This run uses the IHP SG13G2 PDK with a modified .lib file. The gates' delay, capacitance and power values were changed, so the results differ from those of the original IHP SG13G2. The other PDK files (.lef, .gds, wire RC) are unchanged.

<file path="src/rtl/ecc_uart_tx_ctrl_pkg.sv">
// Shared types and constants for the SECDED-protected UART transmit controller.
// Frame = start bit + 13-bit Hamming(13,8) codeword + stop bit.
package ecc_uart_tx_ctrl_pkg;

    localparam int DATA_W     = 8;
    localparam int CW_W       = 13;
    localparam int FRAME_BITS = 15;
    localparam int CNT_W      = 16;
    localparam int IDX_W      = 4;

    typedef enum logic [1:0] {
        IDLE  = 2'd0,
        START = 2'd1,
        DATA  = 2'd2,
        STOP  = 2'd3
    } state_t;

endpackage

</file>
<file path="src/rtl/ecc_uart_tx_ctrl_hamming13_encoder.sv">
// Hamming(13,8) SECDED encoder.
// Layout {p_total,d8,d7,d6,d5,p8,d4,d3,d2,p4,d1,p2,p1}.
module hamming13_encoder
    import ecc_uart_tx_ctrl_pkg::*;
(
    input  logic [DATA_W-1:0] data_i,
    output logic [CW_W-1:0]   cw_o
);

    logic d1, d2, d3, d4, d5, d6, d7, d8;
    logic p1, p2, p4, p8;
    logic [CW_W-2:0] body;

    assign {d8, d7, d6, d5, d4, d3, d2, d1} = data_i;

    assign p1 = d1 ^ d2 ^ d4 ^ d5 ^ d7;
    assign p2 = d1 ^ d3 ^ d4 ^ d6 ^ d7;
    assign p4 = d2 ^ d3 ^ d4 ^ d8;
    assign p8 = d5 ^ d6 ^ d7 ^ d8;

    assign body = {d8, d7, d6, d5, p8, d4, d3, d2, p4, d1, p2, p1};

    // Overall parity makes the full word even, enabling double-error detect.
    assign cw_o = {^body, body};

endmodule

</file>
<file path="src/rtl/ecc_uart_tx_ctrl.sv">
// Two-requester round-robin UART transmitter sending each byte as a
// SECDED codeword: start, 13 codeword bits LSB first, stop.
module ecc_uart_tx_ctrl
    import ecc_uart_tx_ctrl_pkg::*;
#(
    parameter int CLKS_PER_BIT = 434
) (
    input  logic              clk,
    input  logic              rst_n,
    input  logic              req0,
    input  logic              req1,
    input  logic [DATA_W-1:0] data0,
    input  logic [DATA_W-1:0] data1,
    output logic              gnt0,
    output logic              gnt1,
    output logic              tx,
    output logic              busy,
    output logic              src_id,
    output logic              frame_done
);

    localparam logic [CNT_W-1:0] BIT_LAST = CNT_W'(CLKS_PER_BIT - 1);
    localparam logic [IDX_W-1:0] IDX_LAST = IDX_W'(FRAME_BITS - 3);

    state_t            state_q, state_d;
    logic [CNT_W-1:0]  cnt_q, cnt_d;
    logic [IDX_W-1:0]  idx_q, idx_d;
    logic [CW_W-1:0]   cw_q, cw_d;
    logic              tx_q, tx_d;
    logic              src_q, src_d;
    logic              last_q, last_d;

    logic              any_req;
    logic              sel;
    logic              grant;
    logic              bit_end;
    logic [IDX_W-1:0]  idx_nx;
    logic [DATA_W-1:0] mux_data;
    logic [CW_W-1:0]   enc_cw;

    // Contention goes to whoever was not served last.
    assign any_req  = req0 | req1;
    assign sel      = (req0 & req1) ? ~last_q : req1;
    assign mux_data = sel ? data1 : data0;
    assign grant    = rst_n & (state_q == IDLE) & any_req;

    hamming13_encoder u_enc (
        .data_i (mux_data),
        .cw_o   (enc_cw)
    );

    assign bit_end = (cnt_q == BIT_LAST);
    assign idx_nx  = idx_q + 1'b1;

    always_comb begin
        state_d = state_q;
        cnt_d   = cnt_q;
        idx_d   = idx_q;
        cw_d    = cw_q;
        tx_d    = tx_q;
        src_d   = src_q;
        last_d  = last_q;

        unique case (state_q)
            IDLE: begin
                tx_d  = 1'b1;
                cnt_d = '0;
                if (grant) begin
                    cw_d    = enc_cw;
                    src_d   = sel;
                    last_d  = sel;
                    tx_d    = 1'b0;
                    idx_d   = '0;
                    state_d = START;
                end
            end
            START: begin
                cnt_d = bit_end ? '0 : cnt_q + 1'b1;
                if (bit_end) begin
                    idx_d   = '0;
                    tx_d    = cw_q[0];
                    state_d = DATA;
                end
            end
            DATA: begin
                cnt_d = bit_end ? '0 : cnt_q + 1'b1;
                if (bit_end) begin
                    if (idx_q == IDX_LAST) begin
                        tx_d    = 1'b1;
                        state_d = STOP;
                    end else begin
                        idx_d = idx_nx;
                        tx_d  = cw_q[idx_nx];
                    end
                end
            end
            STOP: begin
                cnt_d = bit_end ? '0 : cnt_q + 1'b1;
                if (bit_end) begin
                    tx_d    = 1'b1;
                    state_d = IDLE;
                end
            end
            default: begin
                tx_d    = 1'b1;
                cnt_d   = '0;
                state_d = IDLE;
            end
        endcase
    end

    always_ff @(posedge clk or negedge rst_n) begin
        if (!rst_n) begin
            state_q <= IDLE;
            cnt_q   <= '0;
            idx_q   <= '0;
            cw_q    <= '0;
            tx_q    <= 1'b1;
            src_q   <= 1'b0;
            last_q  <= 1'b1;
        end else begin
            state_q <= state_d;
            cnt_q   <= cnt_d;
            idx_q   <= idx_d;
            cw_q    <= cw_d;
            tx_q    <= tx_d;
            src_q   <= src_d;
            last_q  <= last_d;
        end
    end

    assign gnt0       = grant & ~sel;
    assign gnt1       = grant & sel;
    assign tx         = tx_q;
    assign busy       = (state_q != IDLE);
    assign src_id     = src_q;
    assign frame_done = (state_q == STOP) & bit_end;

endmodule

</file>
<file path="config.mk">
export PLATFORM = ihp-sg13g2
export DESIGN_NAME = ecc_uart_tx_ctrl
export DESIGN_NICKNAME = d
export VERILOG_FILES = /design/src/rtl/ecc_uart_tx_ctrl_pkg.sv /design/src/rtl/ecc_uart_tx_ctrl_hamming13_encoder.sv /design/src/rtl/ecc_uart_tx_ctrl.sv
export SDC_FILE = /design/constraint.sdc
export NUM_CORES = 1
export LEC_CHECK = 0
export BUFFER_PORTS_ARGS = -buffer_cell sg13g2_buf_1
export CAP_MARGIN = 0
export CORE_MARGIN = 20
export CORE_UTILIZATION = 43
export DETAILED_ROUTE_END_ITERATION = 16
export LIB_FILES = /design/modified/sg13g2_stdcell_typ_1p20V_25C.lib
export PLACE_DENSITY_LB_ADDON = 0.15
export RECOVER_POWER = 25
export SLEW_MARGIN = 40
export SYNTH_ARGS = -nofsm -noshare
export SYNTH_HDL_FRONTEND = slang
export SYNTH_HIERARCHICAL = 1
export SYNTH_SLANG_ARGS = --single-unit
</file>
<file path="constraint.sdc">
create_clock -name clk -period 3.3 [get_ports clk]
set_input_delay 0.165 -clock clk [delete_from_list [all_inputs] [get_ports clk]]
set_output_delay 0.165 -clock clk [all_outputs]
set_load 0.03 [all_outputs]
</file>
<file path="ihp-sg13g2_excerpts/config.mk">
# Some lines of ihp-sg13g2/config.mk
# The design's config.mk overrides what is set with ?=.
export DONT_USE_CELLS += \
sg13g2_lgcp_1 \
sg13g2_sighold \
sg13g2_slgcp_1 \
sg13g2_dfrbp_2
export CORE_MARGIN ?= 17.5
export PLACE_DENSITY ?= 0.65
export MIN_ROUTING_LAYER    ?= Metal2
export MAX_ROUTING_LAYER    ?= Metal5
</file>
<file path="ihp-sg13g2_excerpts/tech.lef">
# Some lines of ihp-sg13g2/lef/sg13g2_tech.lef
LAYER Metal1
  TYPE ROUTING ;
  DIRECTION HORIZONTAL ;
  PITCH 0.42 ;
  WIDTH 0.16 ;
END Metal1
LAYER Metal2
  TYPE ROUTING ;
  DIRECTION VERTICAL ;
  PITCH 0.48 ;
  WIDTH 0.20 ;
END Metal2
LAYER Metal3
  TYPE ROUTING ;
  DIRECTION HORIZONTAL ;
  PITCH 0.42 ;
  WIDTH 0.20 ;
END Metal3
LAYER Metal4
  TYPE ROUTING ;
  DIRECTION VERTICAL ;
  PITCH 0.48 ;
  WIDTH 0.20 ;
END Metal4
LAYER Metal5
  TYPE ROUTING ;
  DIRECTION HORIZONTAL ;
  PITCH 0.42 ;
  WIDTH 0.20 ;
END Metal5
# Some lines of ihp-sg13g2/lef/sg13g2_stdcell.lef
SITE CoreSite
  CLASS CORE ;
  SIZE 0.48 BY 3.78 ;
END CoreSite
</file>
<file path="ihp-sg13g2_excerpts/setRC.tcl">
# Some lines of ihp-sg13g2/setRC.tcl
# Resistance in kohm and capacitance in pF, per um of wire. Final timing uses extracted values instead.
set_layer_rc -layer Metal2 -resistance 2.53519E-03 -capacitance 1.69121E-04
set_layer_rc -layer Metal3 -resistance 1.54329E-03 -capacitance 1.82832E-04
set_layer_rc -layer Metal4 -resistance 6.31424E-04 -capacitance 1.66454E-04
set_layer_rc -layer Metal5 -resistance 6.84051E-04 -capacitance 8.57431E-05
set_wire_rc -signal -resistance 2.07259E-03 -capacitance 1.73072E-04
set_wire_rc -clock -resistance 2.48603E-03 -capacitance 1.44812E-04
</file>
<file path="ihp-sg13g2_excerpts/modified/cells.lib">
/* Modified .lib (not the original IHP SG13G2 values) */
/* Excerpt of the modified library that the flow read. Cells: for some kinds of gate, the type with
   the most total area after synthesis of run 1. Some cells of the worst setup path after layout of
   run 1 are included. Delay tables are given for some arcs of that path, cut to the rows and
   columns near its slews and loads. The other tables are samples, cut to their first index points.
   Other cells, attributes and tables are omitted. */
/* /design/modified/sg13g2_stdcell_typ_1p20V_25C.lib (modified) */
library (sg13g2_stdcell_typ_1p20V_25C) {
  delay_model : table_lookup;
  capacitive_load_unit (1,pf);
  leakage_power_unit : "1pW";
  time_unit : "1ns";
  voltage_unit : "1V";
  nom_voltage : 1.2;
  power_lut_template (POWER_7x7ds1) {
    variable_1 : input_transition_time;
    variable_2 : total_output_net_capacitance;
  }
  lu_table_template (TIMING_DELAY_7x7ds1) {
    variable_1 : input_net_transition;
    variable_2 : total_output_net_capacitance;
  }
  power_lut_template (passive_POWER_7x1ds1) {
    variable_1 : input_transition_time;
  }
  cell (sg13g2_a21o_1) {
    area : 12.7008;
    cell_leakage_power : 147.215;
    pin (X) {
      direction : "output";
      function : "((A1*A2)+B1)";
      timing () {
        related_pin : "A1";
        timing_sense : positive_unate;
        timing_type : combinational;
        cell_rise (TIMING_DELAY_7x7ds1) {
          index_1 ("0.0186, 0.0966");
          index_2 ("0.001, 0.0234");
          values ( \
            "0.116307, 0.218102", \
            "0.167966, 0.269941" \
          );
        }
      }
    }
    pin (A1) {
      direction : "input";
      capacitance : 0.00350568;
    }
    pin (A2) {
      direction : "input";
      capacitance : 0.00362147;
    }
    pin (B1) {
      direction : "input";
      capacitance : 0.0033948;
    }
  }
  cell (sg13g2_and2_1) {
    area : 9.072;
    cell_leakage_power : 172.013;
    pin (X) {
      direction : "output";
      function : "(A*B)";
      timing () {
        related_pin : "B";
        timing_sense : positive_unate;
        timing_type : combinational;
        cell_rise (TIMING_DELAY_7x7ds1) {
          index_1 ("0.0186, 0.0966, 0.174, 0.3294");
          index_2 ("0.001, 0.0234, 0.039");
          values ( \
            "0.106297, 0.20956, 0.274945", \
            "0.152673, 0.257121, 0.32259", \
            "0.18429, 0.290535, 0.35609", \
            "0.229896, 0.339927, 0.405365" \
          );
        }
      }
    }
    pin (A) {
      direction : "input";
      capacitance : 0.00244086;
    }
    pin (B) {
      direction : "input";
      capacitance : 0.00243468;
    }
  }
  cell (sg13g2_buf_1) {
    area : 7.2576;
    cell_leakage_power : 121.349;
    pin (X) {
      direction : "output";
      function : "A";
      timing () {
        related_pin : "A";
        timing_sense : positive_unate;
        timing_type : combinational;
        cell_rise (TIMING_DELAY_7x7ds1) {
          index_1 ("0.0186, 0.0966, 0.174");
          index_2 ("0.001, 0.0234, 0.039, 0.0648");
          values ( \
            "0.0631201, 0.14645, 0.201792, 0.29314", \
            "0.105377, 0.18952, 0.244951, 0.336156", \
            "0.131811, 0.216889, 0.272216, 0.363574" \
          );
        }
      }
    }
    pin (A) {
      direction : "input";
      capacitance : 0.00251236;
    }
  }
  cell (sg13g2_dfrbpq_1) {
    area : 48.9888;
    cell_leakage_power : 546.252;
    pin (Q) {
      direction : "output";
      function : "IQ";
      timing () {
        related_pin : "CLK";
        timing_sense : non_unate;
        timing_type : rising_edge;
        cell_fall (TIMING_DELAY_7x7ds1) {
          index_1 ("0.0186, 0.0966");
          index_2 ("0.0234, 0.039, 0.0648");
          values ( \
            "0.221665, 0.258355, 0.318911", \
            "0.261664, 0.298499, 0.359023" \
          );
        }
      }
    }
    pin (CLK) {
      direction : "input";
      capacitance : 0.00271429;
      internal_power () {
        rise_power (passive_POWER_7x1ds1) {
          index_1 ("0.0186, 0.0966");
          values ( \
            "0.0214308, 0.0206814" \
          );
        }
      }
    }
    pin (D) {
      direction : "input";
      capacitance : 0.00139123;
    }
    pin (RESET_B) {
      direction : "input";
      capacitance : 0.00498493;
    }
    ff (IQ,IQN) {
      clear : "RESET_B'";
      clocked_on : "CLK";
      next_state : "D";
    }
  }
  cell (sg13g2_inv_1) {
    area : 5.4432;
    cell_leakage_power : 66.7834;
    pin (Y) {
      direction : "output";
      function : "!(A)";
    }
    pin (A) {
      direction : "input";
      capacitance : 0.00318287;
    }
  }
  cell (sg13g2_inv_2) {
    area : 7.2576;
    pin (Y) {
      direction : "output";
      function : "!(A)";
      timing () {
        related_pin : "A";
        timing_sense : negative_unate;
        timing_type : combinational;
        cell_fall (TIMING_DELAY_7x7ds1) {
          index_1 ("0.174, 0.3294, 0.6408");
          index_2 ("0.001, 0.0468");
          values ( \
            "0.0846355, 0.297844", \
            "0.106248, 0.397696", \
            "0.135529, 0.545257" \
          );
        }
      }
    }
    pin (A) {
      direction : "input";
      capacitance : 0.00629912;
    }
  }
  cell (sg13g2_mux2_1) {
    area : 18.144;
    cell_leakage_power : 433.557;
    pin (X) {
      direction : "output";
      function : "(!S*A0)+(S*A1)";
      timing () {
        related_pin : "A0";
        timing_sense : positive_unate;
        timing_type : combinational;
        cell_rise (TIMING_DELAY_7x7ds1) {
          index_1 ("0.0186, 0.0966, 0.174");
          index_2 ("0.001, 0.0234");
          values ( \
            "0.125198, 0.23711", \
            "0.181476, 0.293915", \
            "0.219773, 0.333627" \
          );
        }
      }
      internal_power () {
        related_pin : "S";
        rise_power (POWER_7x7ds1) {
          index_1 ("0.0186, 0.0966");
          index_2 ("0.001, 0.0234");
          values ( \
            "0.00980291, 0.010214", \
            "0.00970426, 0.0100945" \
          );
        }
      }
    }
    pin (A0) {
      direction : "input";
      capacitance : 0.00322544;
    }
    pin (A1) {
      direction : "input";
      capacitance : 0.00334615;
    }
    pin (S) {
      direction : "input";
      capacitance : 0.00585836;
    }
  }
  cell (sg13g2_nand4_1) {
    area : 10.8864;
    cell_leakage_power : 130.948;
    pin (Y) {
      direction : "output";
      function : "!(A*B*C*D)";
      timing () {
        related_pin : "A";
        timing_sense : negative_unate;
        timing_type : combinational;
        cell_rise (TIMING_DELAY_7x7ds1) {
          index_1 ("0.0186, 0.0966");
          index_2 ("0.001, 0.0234, 0.039");
          values ( \
            "0.0318876, 0.10618, 0.156767", \
            "0.0614546, 0.156778, 0.208892" \
          );
        }
      }
    }
    pin (A) {
      direction : "input";
      capacitance : 0.00338782;
    }
    pin (B) {
      direction : "input";
      capacitance : 0.0035522;
    }
    pin (C) {
      direction : "input";
      capacitance : 0.0035743;
    }
    pin (D) {
      direction : "input";
      capacitance : 0.00353922;
    }
  }
  cell (sg13g2_nor2_1) {
    area : 7.2576;
    cell_leakage_power : 121.068;
    pin (Y) {
      direction : "output";
      function : "!(A+B)";
    }
    pin (A) {
      direction : "input";
      capacitance : 0.00377044;
    }
    pin (B) {
      direction : "input";
      capacitance : 0.00361963;
    }
  }
  cell (sg13g2_nor2_2) {
    area : 10.8864;
    pin (Y) {
      direction : "output";
      function : "!(A+B)";
      timing () {
        related_pin : "B";
        timing_sense : negative_unate;
        timing_type : combinational;
        cell_rise (TIMING_DELAY_7x7ds1) {
          index_1 ("0.0186, 0.0966, 0.174");
          index_2 ("0.039, 0.0648");
          values ( \
            "0.285601, 0.432929", \
            "0.354452, 0.502813", \
            "0.418477, 0.570924" \
          );
        }
      }
    }
    pin (A) {
      direction : "input";
      capacitance : 0.00719612;
    }
    pin (B) {
      direction : "input";
      capacitance : 0.00694936;
    }
  }
  cell (sg13g2_o21ai_1) {
    area : 9.072;
    cell_leakage_power : 217.821;
    pin (Y) {
      direction : "output";
      function : "!((A1+A2)*B1)";
      timing () {
        related_pin : "A1";
        timing_sense : negative_unate;
        timing_type : combinational;
        cell_rise (TIMING_DELAY_7x7ds1) {
          index_1 ("0.0186, 0.0966, 0.174");
          index_2 ("0.001, 0.0234");
          values ( \
            "0.0715204, 0.239281", \
            "0.102023, 0.273954", \
            "0.121856, 0.303629" \
          );
        }
      }
    }
    pin (A1) {
      direction : "input";
      capacitance : 0.00424815;
    }
    pin (A2) {
      direction : "input";
      capacitance : 0.00420916;
    }
    pin (B1) {
      direction : "input";
      capacitance : 0.00404413;
    }
  }
  cell (sg13g2_or4_1) {
    area : 14.5152;
    cell_leakage_power : 150.172;
    pin (X) {
      direction : "output";
      function : "(A+B+C+D)";
      timing () {
        related_pin : "A";
        timing_sense : positive_unate;
        timing_type : combinational;
        cell_rise (TIMING_DELAY_7x7ds1) {
          index_1 ("0.0186, 0.0966");
          index_2 ("0.001, 0.0234, 0.039");
          values ( \
            "0.079709, 0.161885, 0.214024", \
            "0.130543, 0.212539, 0.264695" \
          );
        }
      }
    }
    pin (A) {
      direction : "input";
      capacitance : 0.00245846;
    }
    pin (B) {
      direction : "input";
      capacitance : 0.00237229;
    }
    pin (C) {
      direction : "input";
      capacitance : 0.00234117;
    }
    pin (D) {
      direction : "input";
      capacitance : 0.00226318;
    }
  }
  cell (sg13g2_xnor2_1) {
    area : 14.5152;
    cell_leakage_power : 331.104;
    pin (Y) {
      direction : "output";
      function : "!(A^B)";
      timing () {
        related_pin : "A";
        timing_sense : non_unate;
        timing_type : combinational;
        cell_rise (TIMING_DELAY_7x7ds1) {
          index_1 ("0.0186, 0.0966");
          index_2 ("0.001, 0.0234, 0.039");
          values ( \
            "0.0946492, 0.324362, 0.480844", \
            "0.142572, 0.380334, 0.537449" \
          );
        }
      }
      internal_power () {
        related_pin : "B";
        rise_power (POWER_7x7ds1) {
          index_1 ("0.0186, 0.0966");
          index_2 ("0.001, 0.0234, 0.039");
          values ( \
            "0.0143979, 0.0143381, 0.0140114", \
            "0.0137876, 0.014073, 0.0140036" \
          );
        }
      }
    }
    pin (A) {
      direction : "input";
      capacitance : 0.00652128;
    }
    pin (B) {
      direction : "input";
      capacitance : 0.00590244;
    }
  }
}
</file>
(results with the modified .lib)
# Word level (Yosys, flattened, before mapping)
# Index checks and enable logic that the tools add are counted.
# word_totals
register_bits	38
wordCells	76
# op_classes
n_bitwise	23
n_lt_le_gt_ge	1
reduce_logical	9
mux	23
add_sub_neg	2
eq_ne	11
# op_table
operator	n
16-bit one-hot mux with 2 select lines	1
16-bit by 1-bit adder with 16-bit output (second input constant)	1
16-bit by 9-bit equality test with 1-bit output (second input constant)	1
16-bit two-way mux	1
4-bit two-way mux	4
1-bit bitwise XOR	14
2-bit inequality test (second input constant)	6
4-bit one-hot mux with 3 select lines	1
12-bit parity	1
2-bit two-way mux	5
5-bit AND reduction	2
8-bit two-way mux	1
2-bit one-hot mux with 4 select lines	1
1-bit two-way mux	7
1-bit AND	6
4-bit by 5-bit < comparator with 1-bit output (second input constant)	1
4-bit by 1-bit adder with 4-bit output (second input constant)	1
1-bit binary-select mux with 4-bit select	1
2-bit equality test (second input constant)	2
4-bit equality test (second input constant)	1
1-bit one-hot mux with 4 select lines	1
3-bit AND reduction	1
3-bit nonzero test	1
3-bit OR reduction	1
6 further kinds	7

# Longest topological paths before layout
# Gate-level depths: netlist of run 1.
# logic_depth
ltp_word	8
depth_mapped	9

# Cells and area by module
# The synthesis of run 1 kept the hierarchy.
# by_module_without_submodules
mod	cells_per_inst	area_per_inst_um2	instances
ecc_uart_tx_ctrl	204	3743.1	1
hamming13_encoder	26	290.3	1

# Least setup slack after synthesis of run 1
# OpenSTA, ideal clock, no wires.
# synth_path
path_type	input to register
start	in req0
end	reg cw_q[12]
slack_ns	0.936
setup_ns	0.137
stages	9
t_arrival_ns	2.227
path_cell_list	inv_1 o21ai_1 buf_1 mux2_1 xnor2_1 xnor2_1 xnor2_1 xnor2_1 mux2_1
# synth_via
elab_cells_between_ends	21
# synth_rtl
element	line_no	rtl
start: declaration	ecc_uart_tx_ctrl.sv:10	input logic req0,
1-bit AND	ecc_uart_tx_ctrl.sv:43	assign sel = (req0 & req1) ? ~last_q : req1;
1-bit two-way mux	ecc_uart_tx_ctrl.sv:43	
8-bit two-way mux	ecc_uart_tx_ctrl.sv:44	assign mux_data = sel ? data1 : data0;
via mux_data[6]	ecc_uart_tx_ctrl.sv:38	logic [DATA_W-1:0] mux_data;
1-bit bitwise XOR	ecc_uart_tx_ctrl_hamming13_encoder.sv:17	assign p2 = d1 ^ d3 ^ d4 ^ d6 ^ d7;
via u_enc.p2	ecc_uart_tx_ctrl_hamming13_encoder.sv:11	logic p1, p2, p4, p8;
12-bit parity	ecc_uart_tx_ctrl_hamming13_encoder.sv:24	assign cw_o = {^body, body};
via enc_cw[12]	ecc_uart_tx_ctrl.sv:39	logic [CW_W-1:0] enc_cw;
end signal: assignment	ecc_uart_tx_ctrl.sv:125	cw_q <= cw_d;
end: declaration	ecc_uart_tx_ctrl.sv:28	logic [CW_W-1:0] cw_q, cw_d;
# The timed path passes the listed nets, and every way through them passes these cells.
# A chain may end at the register's enable or synchronous reset.

# Worst setup path in the final report of run 1
# layout_path
start	reg state_q[1]
end	out gnt0
# layout_via
elab_chain_len	4
# layout_rtl
element	line_no	rtl
start: declaration	ecc_uart_tx_ctrl.sv:25	state_t state_q, state_d;
start signal: assignment	ecc_uart_tx_ctrl.sv:122	state_q <= state_d;
2-bit zero test	ecc_uart_tx_ctrl.sv:45	assign grant = rst_n & (state_q == IDLE) & any_req;
1-bit AND (2 in series)	ecc_uart_tx_ctrl.sv:45	
1-bit AND	ecc_uart_tx_ctrl.sv:132	assign gnt0 = grant & ~sel;
end: declaration	ecc_uart_tx_ctrl.sv:14	output logic gnt0,
# Every way passes these cells.

# Cells and area after synthesis of run 1, for the excerpt's cell types
# synth_cells_by_type
cell	n	total_area_um2
dfrbpq_1	38	1861.6
mux2_1	28	508.0
xnor2_1	18	261.3
nor2_1	22	159.7
buf_1	18	130.6
o21ai_1	11	99.8
nand4_1	8	87.1
and2_1	6	54.4
a21o_1	4	50.8
inv_1	7	38.1
or4_1	2	29.0
nor2_2	2	21.8
inv_2	1	7.3
types not in the excerpt (17)	65	723.9
total	230	4033.4

# Cell delays on the worst setup path of the routed design of run 1
# Loads are pin plus wire capacitance. Wire resistance can move a delay away from a plain table lookup.
# layout_path_start
path_type	register to output
launch_clock_arrival_ns	0.3022
# layout_arcs
cell	pins	edges	input_wire_delay_ns	input_transition_ns	fanout	load_pF	arc_delay_ns
dfrbpq_1	CLK->Q	rise->fall	0.0000	0.0516	5	0.0306	0.2551
nor2_2	B->Y	fall->rise	0.0005	0.1054	6	0.0397	0.3655
inv_2	A->Y	rise->fall	0.0007	0.3546	5	0.0319	0.3112
nor2_2	A->Y	fall->rise	0.0003	0.2501	6	0.0366	0.4404
buf_2	A->X	rise->rise	0.0005	0.3838	8	0.0491	0.3082
and2_1	B->X	rise->rise	0.0009	0.1402	1	0.0035	0.1824
buf_1	A->X	rise->rise	0.0000	0.0495	1	0.0335	0.1990
# layout_capture
t_arrival_ns	2.3676
required_ns	3.1350
slack_ns	0.7674

(results with the modified .lib)
==> results.yml, run 1 <==
run_status:
  outcome: "completed"
pwr:
  power-per-cell-area_nw_per_um2: 370
  leakage_nw: 392
  fin_total_pwr_mw: 1.59
  vdd_drop_max_mv: 2.31
sta:
  timing_worst_slew_pin_value_ps: 418
  setup_viol_count_final: 0
  fanout_violations: 0
  clock-skew-final_ps: 6.32
  rsz_0062_raised_after_global_routing: "no"
  final.hold.worst_slack_ps: 316
  layout_worst_path_cycle_share_pct: 76.7
  final_total_negative_setup_slack_ps: 0
  hold_violations: 0
  fmaxAchievable_mhz: 395
  timing.final.crit_period_ps: 2530
  slew_headroom_pct: 83.3
  slew_viol_final: 0
route:
  first_iter_violations: 27
  metal3_length_mm: 3.27
  routed-wl-metal4_um: 20
  route.detailed.wl_per_inst_um: 23.8
  detailedRoute.firstPassIterationCount: 2
  route.final.wire_length_mm: 6.22
  drc: 0
  wl_on_metal2_mm: 2.92
  dr_total_vias: 1594
  route.antenna.remaining_nets: 0
  vias_per_cell: 6.11
floorplan:
  die-width_um: 137
  floorplan.core_area_sq_um: 8750
  top_level_ports: 26
  chipHeight_um: 137
  initial_core_util_pct: 46.1
  num_rows: 24
  tapCellCount: 0
  die-area_sq_um: 18700
critical_path:
  critical_path.max_stage_delay_ps: 440
  arrival_ps: 2370
  timing.setup.critical_path_class: "flip-flop to primary output"
  cp_slowest_cell: "sg13g2_nor2_2"
  worst_path_most_repeated_cell: "sg13g2_nor2_2"
  cp.buffers_inverters: 3
  regToRegStartpoint: "last_q"
  cp-end-kind: "primary output"
  critical_path.startpoint: "state_q[1]"
  critical_path_required_ps: 3130
  worstPathMaxFanout: 8
  crit_path_cell_trace: "nor2_2 > inv_2 > nor2_2 > buf_2 > and2_1 > buf_1"
  timing.critical_path.from_type: "flip-flop"
  timing.critical_path.max_delay_family: "simple AND/OR/NAND/NOR gates"
placement:
  place_congestion: 0.540
  cell_count_after_placement: 250
  hpwlAfterDp_mm: 4.83
  io_buffer_count: 25
  placedInstanceArea_sq_um: 4160
clock_tree:
  insertion_delay_ps: 310
  cts-htree-levels: 3
  tritoncts: "built"
  clock_pin_slew_on_the_worst_setup_and_hold_paths_ps: 50
  numCtsBuffers: 9
  clock-sinks: 38
  cts-resized-gates: 0
  cts_max_path_buffers: 2
  cts.repair_timing.setup_buffer_count: 0
  cts_root_buf: "sg13g2_buf_4"
  hold_buffers: 0
layout:
  fillCellCount: 510
  num_antenna_cells: 0
  finish.net_count: 281
  final_area_sq_um: 4310
  fraction_of_layout_instances_using_a_drive_strength_above_1_pct: 8.43
  syn_to_final_growth_pct: 6.75
  finalNonFillerCells: 261
grt:
  maximum_number_of_pins_on_one_net_before_global_route_repair: 9
  grt_first_pass_wirelength_mm: 10.3
  antenna_found_initial: 0
  grt_overflow: 0
  via_count_of_the_first_global_routing_pass: 1751
  grt_util_all_layers_pct: 4.86
logic_synthesis:
  synth_common_cells: "sg13g2_dfrbpq_1, sg13g2_mux2_1, sg13g2_nor2_1"
  synth_area_leaders: "sg13g2_dfrbpq_1, sg13g2_mux2_1, sg13g2_xnor2_1"
  syn_area_sq_um: 4030
  synth_sequential_area_ratio_pct: 46.2
  yosys.area.top_type_share_pct: 46.2
  ys_warn_count: 4
  synth_nets: 250
  synthCells: 230
  synth.avg_cell_area_sq_um: 17.5
  synth-main-ff-cell: "sg13g2_dfrbpq_1"
  yosysUniqueCellTypes: 30
  netlist.top_cell.by_area: "sg13g2_dfrbpq_1"
  synth-seq-cells: 38
  synth_most_common_cell: "sg13g2_dfrbpq_1"
min_path:
  worst_hold_path_type: "primary input to asynchronous set/reset pin"
run:
  maxCapViolations: 0
stage by stage:
stage	worst slack (ps)	util [%]
finish	767	49.2
global route	506	49.2
CTS	704	49.2
detailed placement	642	47.5
global placement	721	47.5
floorplan	936	-
flip-flops by register name (all words and copies together), names as in the netlist:
name,count
last_q,1
tx,1
idx_q,4
cw_q,13
state_q,2
cnt_q,16
src_id,1
cell usage in the layout, fill, tap and decap left out, drive strengths merged, types with 3 or more instances in the layout:
cell and instances:
a21o 4, a21oi 3, and2 6, buf 54
dfrbpq 38, inv 8, mux2 28, nand2 12
nand2b 5, nand3 8, nand4 8, nor2 24
nor2b 4, nor3 4, nor4 8, o21ai 11
xnor2 18, xor2 12
logic make-up (layout without fill, tap and decap cells):
family | after synthesis | in the layout | synth area share [%]
flip-flops | 38 | 38 | 46.2
AND/OR/NAND/NOR | 84 | 84 | 19.8
multiplexers | 28 | 28 | 12.6
XOR/XNOR | 30 | 30 | 10.8
buffers and inverters | 31 | 62 | 5.85
AO/OA/AOI/OAI | 19 | 19 | 4.77
routing by layer:
metal	global-route usage [%]	part of all wire [%]	vias up
Metal3	8.99	53	8
Metal5	0	0	-
Metal1	-	-	863
Metal4	0	0.32	0
Metal2	10.6	47	723
power breakdown:
part / internal [mW] / switching, mW
logic: 0.0561 / 0.0362
clock network: 0.161 / 0.105
registers: 1.23 / 0.00724
total: 1.44 / 0.148
path summary, 6_finish.rpt:
kind                       endpoint  slack, ps  cells after the start
max reg2reg                cw_q[12]        810                      7
max                            gnt0        770                      6
min reg2reg                  src_id        340                      2
min                         cw_q[9]        320                      1
max in group asynchronous  cnt_q[6]       2110                      4
min in group clk            cw_q[2]        340                      3
area by class of cell:
type | count | area [sq um] | share of cell area (%)
multi-input cells | 161 | 1940 | 45.0
clock buffers | 11 | 149 | 3.46
repair buffers | 43 | 314 | 7.29
flip-flops and latches | 38 | 1860 | 43.2
inverters | 8 | 45.4 | 1.05
(Power assumes the default switching activity.)
==> inputs of run 2 (changes only) <==
==> constraint.sdc (replaced) <==
create_clock -name clk -period 2.6 [get_ports clk]
set_input_delay 0.13 -clock clk [delete_from_list [all_inputs] [get_ports clk]]
set_output_delay 0.13 -clock clk [all_outputs]
set_load 0.03 [all_outputs]
(results with the modified .lib)
==> run 2 against run 1 <==
- first-iteration DRC count rose by 130%
- critical path depth grew 1
- via count increased by 1.3%
- non-clock buffer count up 4
- sequential share of layout area shrank 0.31 points
==> results.yml, run 2 (same netlist as run 1, synthesis figures left out) <==
run_status:
  outcome: "completed"
critical_path:
  timing.setup.critical_path_class: "flip-flop to flip-flop"
  arrival_ps: 2580
  worstPathMaxFanout: 5
  cp-end-kind: "flip-flop"
  timing.critical_path.from_type: "flip-flop"
  critical_path_required_ps: 2770
floorplan:
  tapCellCount: 0
  top_level_ports: 26
  num_rows: 24
  floorplan.core_area_sq_um: 8750
  die-area_sq_um: 18700
  chipHeight_um: 137
  die-width_um: 137
  initial_core_util_pct: 46.1
sta:
  layout_worst_path_cycle_share_pct: 92.5
  timing.final.crit_period_ps: 2400
  clock-skew-final_ps: 6.13
  slew_viol_final: 0
  fanout_violations: 0
  timing_worst_slew_pin_value_ps: 399
  hold_violations: 0
  rsz_0062_raised_after_global_routing: "no"
  fmaxAchievable_mhz: 416
  setup_viol_count_final: 0
  slew_headroom_pct: 84.1
  final_total_negative_setup_slack_ps: 0
  post-route-worst-setup-slack_ps: 195
layout:
  fraction_of_layout_instances_using_a_drive_strength_above_1_pct: 8.68
  final_cell_mix: "sg13g2_buf_1, sg13g2_dfrbpq_1, sg13g2_mux2_1, sg13g2_nor2_1, sg13g2_xnor2_1"
  final_area_sq_um: 4340
  num_antenna_cells: 0
  utilization_pct: 49.5
  max_reg_flops: 16
  syn_to_final_growth_pct: 7.51
  most_common_cell_after_layout_fill_and_taps_aside: "sg13g2_buf_1"
  finish.net_count: 285
  registers.top_by_ff_count: "cnt_q"
  top_regs: "cnt_q x16, cw_q x13, idx_q x4"
clock_tree:
  cts-htree-levels: 3
  cts_max_path_buffers: 2
  insertion_delay_ps: 310
  clock_pin_slew_on_the_worst_setup_and_hold_paths_ps: 50
  hold_buffers: 0
  cts_root_buf: "sg13g2_buf_4"
  numCtsBuffers: 9
  clock-sinks: 38
  tritoncts: "built"
placement:
  io_buffer_count: 25
  preCtsSetupSlack_ps: 49.8
  placedInstanceArea_sq_um: 4190
  place_congestion: 0.542
  hpwlAfterDp_mm: 4.94
route:
  wl_on_metal2_mm: 2.92
  route.antenna.remaining_nets: 0
  metal3_length_mm: 3.28
  first_iter_violations: 61
  route.detailed.wl_per_inst_um: 24.0
  routed-wl-metal4_um: 151
  drc: 0
  detailedRoute.firstPassIterationCount: 4
  vias_per_cell: 6.09
  route.final.wire_length_mm: 6.36
  dr_total_vias: 1615
pwr:
  fin_total_pwr_mw: 2.03
  power-per-cell-area_nw_per_um2: 467
  vdd_drop_max_mv: 2.66
  leakage_nw: 389
grt:
  maximum_number_of_pins_on_one_net_before_global_route_repair: 9
  grt_overflow: 0
  antenna_found_initial: 0
  grt_first_pass_wirelength_mm: 10.3
  grt_util_all_layers_pct: 4.97
  via_count_of_the_first_global_routing_pass: 1687
min_path:
  worst_hold_path_type: "primary input to flip-flop"
run:
  maxCapViolations: 0
==> run 2: cell types whose count changed in the layout (fill, tap and decap cells not counted) <==
cell,delta
sg13g2_buf_2,+1
sg13g2_buf_1,+3
==> run 2: stage by stage <==
step	hold slack, ps	cells
global route	280	265
global placement	328	254
floorplan	233	230
CTS	279	265
finish	268	265
detailed placement	328	254
==> run 2: path summary, 6_finish.rpt <==
check	from	endpoint	slack, ps	cells after the start
max in group asynchronous	rst_n	cnt_q[7]	1340	5
min in group asynchronous	rst_n	cw_q[11]	360	2
min reg2reg	src_id	src_id	340	2
min	rst_n	src_id	270	4
max reg2reg	last_q	cw_q[12]	200	7
max	last_q	cw_q[12]	200	7
==> run 2: where the power goes <==
| group | internal, mW | switching (mW) |
|---|---|---|
| clock network | 0.204 | 0.133 |
| registers | 1.56 | 0.00937 |
| logic | 0.0749 | 0.0468 |
==> run 2: layout make-up <==
cell class	instances	area [sq um]
fillers	518	4420
multi-input cells	161	1940
flip-flops and latches	38	1860
repair buffers	47	345
clock buffers	11	149
inverters	8	45.4
==> run 2: timing repair <==
item | 4_1_cts | 5_1_grt
setup buffers | 0 | 0
endpoints found under the setup margin | 0 | 1
hold endpoints to repair | 0 | 0
gates resized for setup | 0 | 1
==> run 2: layer usage <==
metal	track usage [%]	share of wire (%)
Metal4	0	2.4
Metal2	11.4	46
Metal3	8.75	52
Metal5	0	0.11
==> run 2: critical path, cell delays in order, from the launching register on <==
cell and delay (ps):
sg13g2_dfrbpq_1 210, sg13g2_o21ai_1 300, sg13g2_mux2_1 450, sg13g2_xnor2_1 250
sg13g2_xnor2_1 270, sg13g2_xnor2_1 320, sg13g2_xnor2_1 270, sg13g2_mux2_1 210
